**config.mk**
```make
export PLATFORM = ihp-sg13g2
export DESIGN_NAME = qpsk_demap
export DESIGN_NICKNAME = d
export VERILOG_FILES = /design/src/rtl/qpsk_demap_pkg.sv /design/src/rtl/qpsk_demap_bitpack.sv /design/src/rtl/qpsk_demap.sv
export SDC_FILE = /design/constraint.sdc
export NUM_CORES = 1
export LEC_CHECK = 0
export BUFFER_PORTS_ARGS = -buffer_cell sg13g2_buf_2
export CORE_AREA = 18 18 335 465
export DETAILED_ROUTE_END_ITERATION = 16
export DIE_AREA = 0 0 353 483
export PLACE_DENSITY = 0.61
export SYNTH_ARGS = -nofsm -noshare
export SYNTH_HDL_FRONTEND = slang
export SYNTH_SLANG_ARGS = --single-unit
```
**constraint.sdc**
```tcl
create_clock -name CLK_I -period 4.9 [get_ports CLK_I]
set_input_delay 0.735 -clock CLK_I [delete_from_list [all_inputs] [get_ports CLK_I]]
set_output_delay 0.735 -clock CLK_I [all_outputs]
set_load 0.01 [all_outputs]
```
**src/rtl/qpsk_demap_pkg.sv**
```systemverilog
// Shared constants, allocation codes and FSM encoding for the QPSK hard demapper.
package qpsk_demap_pkg;

    // Default number of used subcarriers per OFDM symbol
    localparam int NCAR = 200;

    // Data-carrier bit pairs packed into one 32-bit output word
    localparam int WORD_PAIRS = 16;

    // Two-bit allocation codes; 2'b11 is also a data carrier
    localparam logic [1:0] ALLOC_NULL  = 2'b00;
    localparam logic [1:0] ALLOC_DATA  = 2'b01;
    localparam logic [1:0] ALLOC_PILOT = 2'b10;

    typedef enum logic [2:0] {
        ST_IDLE  = 3'd0,
        ST_LOAD  = 3'd1,
        ST_SCAN  = 3'd2,
        ST_RUN   = 3'd3,
        ST_FLUSH = 3'd4
    } state_e;

    // True for the codes that carry payload bits (01 and 11)
    function automatic logic is_data(input logic [1:0] code);
        return (code != ALLOC_NULL) && (code != ALLOC_PILOT);
    endfunction

endpackage

```
**src/rtl/qpsk_demap_bitpack.sv**
```systemverilog
// Packs 2-bit hard decisions LSB-first into 32-bit words and owns the output
// word register, including the back-pressure hold and partial-word flush.
module qpsk_bitpack
    import qpsk_demap_pkg::*;
(
    input  logic        clk,
    input  logic        rst,
    input  logic        push,
    input  logic [1:0]  pair,
    input  logic        flush,
    input  logic        ack,
    output logic [31:0] word,
    output logic        word_vld,
    output logic [3:0]  fill,
    output logic        halt
);

    localparam logic [3:0] FILL_LAST = 4'(WORD_PAIRS - 1);

    logic [31:0] acc_r;
    logic [3:0]  fill_r;
    logic [31:0] word_r;
    logic        vld_r;

    logic [31:0] acc_next_s;
    logic        hold_s;
    logic        full_s;
    logic        flush_go_s;
    logic        emit_s;

    // Next accumulator image and word-complete / flush decisions
    always_comb begin
        acc_next_s = acc_r;
        acc_next_s[{fill_r, 1'b0} +: 2] = pair;
        hold_s     = vld_r & ~ack;
        full_s     = push & (fill_r == FILL_LAST);
        flush_go_s = flush & (fill_r != 4'd0) & ~hold_s;
        emit_s     = full_s | flush_go_s;
    end

    // Accumulator, fill counter and output word register
    always_ff @(posedge clk) begin
        if (rst) begin
            acc_r  <= 32'd0;
            fill_r <= 4'd0;
            word_r <= 32'd0;
            vld_r  <= 1'b0;
        end else begin
            if (full_s) begin
                word_r <= acc_next_s;
                acc_r  <= 32'd0;
                fill_r <= 4'd0;
            end else if (flush_go_s) begin
                word_r <= acc_r;
                acc_r  <= 32'd0;
                fill_r <= 4'd0;
            end else if (push) begin
                acc_r  <= acc_next_s;
                fill_r <= fill_r + 4'd1;
            end
            // A word completing in the same cycle as the ack keeps valid high
            if (emit_s) begin
                vld_r <= 1'b1;
            end else if (ack) begin
                vld_r <= 1'b0;
            end
        end
    end

    assign word     = word_r;
    assign word_vld = vld_r;
    assign fill     = fill_r;
    assign halt     = hold_s;

endmodule

```
**src/rtl/qpsk_demap.sv**
```systemverilog
// QPSK hard demapper: walks the latched carrier allocation, accepts only
// non-null carriers, drops pilots and packs data-carrier sign bits into words.
module qpsk_demap
    import qpsk_demap_pkg::*;
#(
    parameter int NCAR = qpsk_demap_pkg::NCAR
) (
    input  logic                CLK_I,
    input  logic                RST_I,
    input  logic [31:0]         DAT_I,
    input  logic                WE_I,
    input  logic                STB_I,
    input  logic                CYC_I,
    output logic                ACK_O,
    output logic [31:0]         DAT_O,
    output logic                CYC_O,
    output logic                STB_O,
    output logic                WE_O,
    input  logic                ACK_I,
    input  logic [2*NCAR-1:0]   ALLOC_VEC,
    output logic                VEC_LD
);

    localparam int            PW       = (NCAR > 1) ? $clog2(NCAR) : 1;
    localparam logic [PW-1:0] PTR_LAST = PW'(NCAR - 1);

    state_e            state_r;
    state_e            state_nx_s;
    logic [PW-1:0]     ptr_r;
    logic [PW-1:0]     ptr_nx_s;
    logic [2*NCAR-1:0] alloc_r;
    logic              cyc_prev_r;
    logic              vec_ld_r;
    logic              cyc_o_r;

    logic              in_val_s;
    logic              cyc_rise_s;
    logic              out_halt_s;
    logic              ack_s;
    logic              last_s;
    logic              load_s;
    logic              push_s;
    logic              flush_s;
    logic [1:0]        code_s;
    logic [1:0]        pair_s;
    logic [31:0]       word_s;
    logic              word_vld_s;
    logic [3:0]        fill_s;
    logic              unused_s;

    // Only the sign bits matter for hard decisions; magnitudes are ignored
    assign unused_s = ^{DAT_I[30:16], DAT_I[14:0]};

    assign in_val_s   = WE_I & STB_I & CYC_I;
    assign cyc_rise_s = CYC_I & ~cyc_prev_r;
    assign ack_s      = in_val_s & (state_r == ST_RUN) & ~out_halt_s;
    assign code_s     = alloc_r[{ptr_r, 1'b0} +: 2];
    assign last_s     = (ptr_r == PTR_LAST);
    assign pair_s     = {DAT_I[31], DAT_I[15]};

    // Next-state, carrier pointer and packer control
    always_comb begin
        state_nx_s = state_r;
        ptr_nx_s   = ptr_r;
        load_s     = 1'b0;
        push_s     = 1'b0;
        flush_s    = 1'b0;
        case (state_r)
            ST_IDLE: begin
                if (cyc_rise_s) begin
                    state_nx_s = ST_LOAD;
                end else begin
                    state_nx_s = ST_IDLE;
                end
            end
            ST_LOAD: begin
                load_s     = 1'b1;
                ptr_nx_s   = '0;
                state_nx_s = ST_SCAN;
            end
            ST_SCAN: begin
                if (code_s != ALLOC_NULL) begin
                    state_nx_s = ST_RUN;
                end else if (last_s) begin
                    state_nx_s = ST_FLUSH;
                end else begin
                    ptr_nx_s = ptr_r + PW'(1);
                end
            end
            ST_RUN: begin
                // Without a sample (e.g. CYC_I dropped) the FSM simply waits here
                if (ack_s) begin
                    push_s = is_data(code_s);
                    if (last_s) begin
                        state_nx_s = ST_FLUSH;
                    end else begin
                        ptr_nx_s   = ptr_r + PW'(1);
                        state_nx_s = ST_SCAN;
                    end
                end else begin
                    state_nx_s = ST_RUN;
                end
            end
            ST_FLUSH: begin
                flush_s = 1'b1;
                // Leave once there is nothing to flush or the output slot frees up
                if ((fill_s == 4'd0) || !out_halt_s) begin
                    if (CYC_I) begin
                        state_nx_s = ST_LOAD;
                    end else begin
                        state_nx_s = ST_IDLE;
                    end
                end else begin
                    state_nx_s = ST_FLUSH;
                end
            end
            default: begin
                state_nx_s = ST_IDLE;
            end
        endcase
    end

    // FSM state, pointer, allocation latch and registered status outputs
    always_ff @(posedge CLK_I) begin
        if (RST_I) begin
            state_r    <= ST_IDLE;
            ptr_r      <= '0;
            alloc_r    <= '0;
            cyc_prev_r <= 1'b1;
            vec_ld_r   <= 1'b0;
            cyc_o_r    <= 1'b0;
        end else begin
            state_r    <= state_nx_s;
            ptr_r      <= ptr_nx_s;
            cyc_prev_r <= CYC_I;
            vec_ld_r   <= load_s;
            if (load_s) begin
                alloc_r <= ALLOC_VEC;
            end
            if (ack_s) begin
                cyc_o_r <= 1'b1;
            end else if ((state_r == ST_IDLE) && !word_vld_s && (fill_s == 4'd0)) begin
                cyc_o_r <= 1'b0;
            end
        end
    end

    qpsk_bitpack u_bitpack (
        .clk      (CLK_I),
        .rst      (RST_I),
        .push     (push_s),
        .pair     (pair_s),
        .flush    (flush_s),
        .ack      (ACK_I),
        .word     (word_s),
        .word_vld (word_vld_s),
        .fill     (fill_s),
        .halt     (out_halt_s)
    );

    assign ACK_O  = ack_s;
    assign DAT_O  = word_s;
    assign STB_O  = word_vld_s;
    assign CYC_O  = cyc_o_r;
    assign WE_O   = cyc_o_r;
    assign VEC_LD = vec_ld_r;

endmodule

```
==> flow_summary_export.csv <==
group,metric,value,unit
outcome,status,"finished, violations left",
outcome,violations,"max-fanout violations",
hold_path,min_delay_worst_endpoint,"u_bitpack.acc_r[31]$_SDFFE_PP0P_",
synthesis,synth_common_cells,"nand2_1, dfrbpq_1, a21oi_1",
routing,vias_per_cell,5.491,
routing,ant_nets,0,
global_routing,grt_max_degree,17,
global_routing,antenna_found_initial,4,
synthesis,synthTopCellsByArea,"dfrbpq_1, nand2_1, a21oi_1",
cts,cts_buffers,78,
global_routing,grt_overflow,0,
timing,max_freq,285.8,MHz
floorplan,die_area,170500,um2
run,drv_cap,0,
cts,post-cts-setup-buffers,0,
cts,cts_root_buf,"buf_16",
global_routing,grt_pass1_wl,164400,um
critical_path,endpoint_kind,"register",
timing,setup_viol,0,
cts,cts_repair_resize_count,0,
final_layout,multi_input_area,18140,um2
global_routing,top_usage_layer,"Metal2",
synthesis,synth_most_common_cell,"nand2_1",
synthesis,yosys.area.top_type,"dfrbpq_1",
critical_path,path_cells,"buf_2 > buf_1 > buf_1 > mux2_1 > nor2_1 > a21oi_1 > nand3_1 > and4_1 > a221oi_1 > and2_1 > a21oi_1 > nand2b_2 > buf_1 > buf_2 > buf_1 > a21oi_1",
final_layout,layout.cells.non_filler,3647,
routing,dr.pass1.iters,5,
timing,slew_viol_final,0,
routing,drt_iter0_markers,960,
timing,maxSlewHeadroom,0.7400,
placement,dp_hpwl,93450,um
final_layout,nets,4083,
power,peakVddDrop,5.159,mV
final_layout,syn_to_final_growth,23.67,%
synthesis,synth_flop_cell,"dfrbpq_1",
critical_path,reg2reg_depth,16,
floorplan,io_pins,475,
final_layout,seq_area,23660,um2
timing,finalSetupTns,0,ns
global_routing,grt_pass1_vias,21079,
floorplan,die_x,353,um
critical_path,rr_startpoint,"ptr_r[0]$_SDFFE_PP0P_",
timing,skew,0.01300,ns
critical_path,crit_buf_inv,6,
power,p_per_area,172.3,nW/um2
synthesis,ys_seq_area_frac,0.5298,
routing,drc,0,
cts,cts.clk_slew.worst_paths,0.03,ns
timing,post-route-period-util,0.7141,
floorplan,die_h,483,um
timing,tightestPinTransition,0.6518,ns
final_layout,drive_above_1_share,0.1486,
critical_path,critPathMostFrequentCell,"buf_1",
power,leakagePower,5.593,uW
routing,wl_per_cell,31.21,um
floorplan,start_util,0.3166,
synthesis,yosys_warnings,1,
cts,h-tree-depth,4,
hold_path,min_delay_path_depth,2,
timing,timing.final.hold_violations,0,
placement,place_congestion,0.5772,
critical_path,r2r_end,"u_bitpack.acc_r[0]$_SDFFE_PP0P_",
critical_path,critPathSlowestCell,"dfrbpq_1",
timing,drv_fanout,1,
synthesis,ys_seq_elements,483,
synthesis,netlist_area,44660,um2
cts,postCtsHoldBufs,0,
critical_path,critPathTopFamily,"buffers and inverters",
critical_path,cp.required,5.10,ns
power,p_total,9515,uW
floorplan,coreArea,141100,um2
placement,port_buffers,444,
hold_path,hold_start,"u_bitpack.acc_r[31]$_SDFFE_PP0P_",
cts,cts_sinks,483,
cts,clockBufferDepth,3,
global_routing,metal3_usage,0.1371,
timing,fin_crit,3.499,ns
critical_path,cpPeakStageDelay,0.44,ns
placement,placed_cells,3565,
global_routing,grtUsagemetal2,0.2135,
critical_path,startpoint_type,"register",
critical_path,worstSetupPathType,"register to register",
synthesis,yosys.cell_types.count,37,
global_routing,grt_util_metal4,0.0005414,
critical_path,cp_max_fo,8,
cts,cts_tree,"done",
critical_path,cp.arrival,3.70,ns
global_routing,grt_use_total,0.08591,
final_layout,n_fill_cell,8915,
timing,grt_setup_unrepaired,"false",
timing,hold_ws,0.2731,ns
synthesis,synth_cells,2584,
cts,worstSkewPairLatency,0.34,ns
routing,vias,20026,
synthesis,syn_avg_cell_area,17.28,um2
synthesis,synth_top_area_frac,0.5298,
final_layout,diodes,0,
hold_path,hold_path.class,"register to register",
floorplan,tap_cells,0,
floorplan,rows,118,
critical_path,regToRegSetupSlack,1.40,ns
routing,drt-total-wl,113800,um
==> where the power goes <==
group	switching [uW]	internal [uW]
logic	210	157
registers	23.2	5440
clock network	1250	2430
total	1480	8030
==> per-layer routing <==
layer,wire length (um),part of all wire
Metal5,57,0.00050
Metal4,1854,0.016
Metal3,50690,0.45
Metal2,61230,0.54
==> flip-flops by register name (all words and copies together) (netlist names) <==
register,cells
alloc_r,400
u_bitpack.acc_r,32
u_bitpack.word,32
ptr_r,8
u_bitpack.fill,4
state_r,3
CYC_O,1
VEC_LD,1
cyc_prev_r,1
u_bitpack.word_vld,1
==> area by class of cell <==
| type | count | share of cell area |
|---|---|---|
| sequential | 483 | 0.4284 |
| timing repair buffer | 732 | 0.1112 |
| inverter | 12 | 0.001248 |
| tie | 483 | 0.06346 |
| clock buffer | 82 | 0.06734 |
| multi-input combinational | 1855 | 0.3284 |
==> stage by stage <==
stage	util	area (um2)	worst slack, ns
after floorplan	-	48160	2.820
after global placement	0.3651	51520	1.312
after detailed placement	0.3651	51520	1.293
after CTS	0.3915	55240	1.272
after global routing	0.3915	55240	0.9525
final	0.3915	55240	1.401
==> cells in the final DEF, fill, tap and decap left out, types with 61 or more instances in the layout <==
cell / n
nand2b_1: 87
buf_2: 452
tiehi: 483
nor2_1: 61
mux4_1: 66
a21oi_1: 451
nand2_1: 865
buf_1: 279
mux2_1: 92
dfrbpq_1: 483
buf_16: 82
==> cells by family (layout without fill, tap and decap cells) <==
logic type | count (synthesis) | in the layout | share of synthesized area
compound gates | 537 | 537 | 0.1117
mux | 158 | 158 | 0.09368
buf+inv | 245 | 826 | 0.06390
other cells | 1 | 483 | 0.0001625
flops | 483 | 483 | 0.5298
simple gates | 1157 | 1157 | 0.1998
xor+xnor | 3 | 3 | 0.0009750
==> how the worst max path moves through the flow <==
stage / from / end / slack, ns / cells past startpoint
after detailed placement: ptr_r[0]$_SDFFE_PP0P_ / u_bitpack.acc_r[0]$_SDFFE_PP0P_ / 1.29 / 14
after global placement: ptr_r[0]$_SDFFE_PP0P_ / u_bitpack.acc_r[0]$_SDFFE_PP0P_ / 1.31 / 14
after global routing: ptr_r[0]$_SDFFE_PP0P_ / u_bitpack.acc_r[27]$_SDFFE_PP0P_ / 0.95 / 14
after floorplan: ACK_I / u_bitpack.acc_r[24]$_SDFFE_PP0P_ / 2.82 / 12
final: ptr_r[0]$_SDFFE_PP0P_ / u_bitpack.acc_r[0]$_SDFFE_PP0P_ / 1.40 / 16
after CTS: ptr_r[0]$_SDFFE_PP0P_ / u_bitpack.acc_r[0]$_SDFFE_PP0P_ / 1.27 / 14
==> worst min-delay path, stage by stage (launching register included) <==
cell,delay (ns)
dfrbpq_1,0.16
inv_1,0.04
nor2_1,0.03
Power figures use the tool's default switching activity.
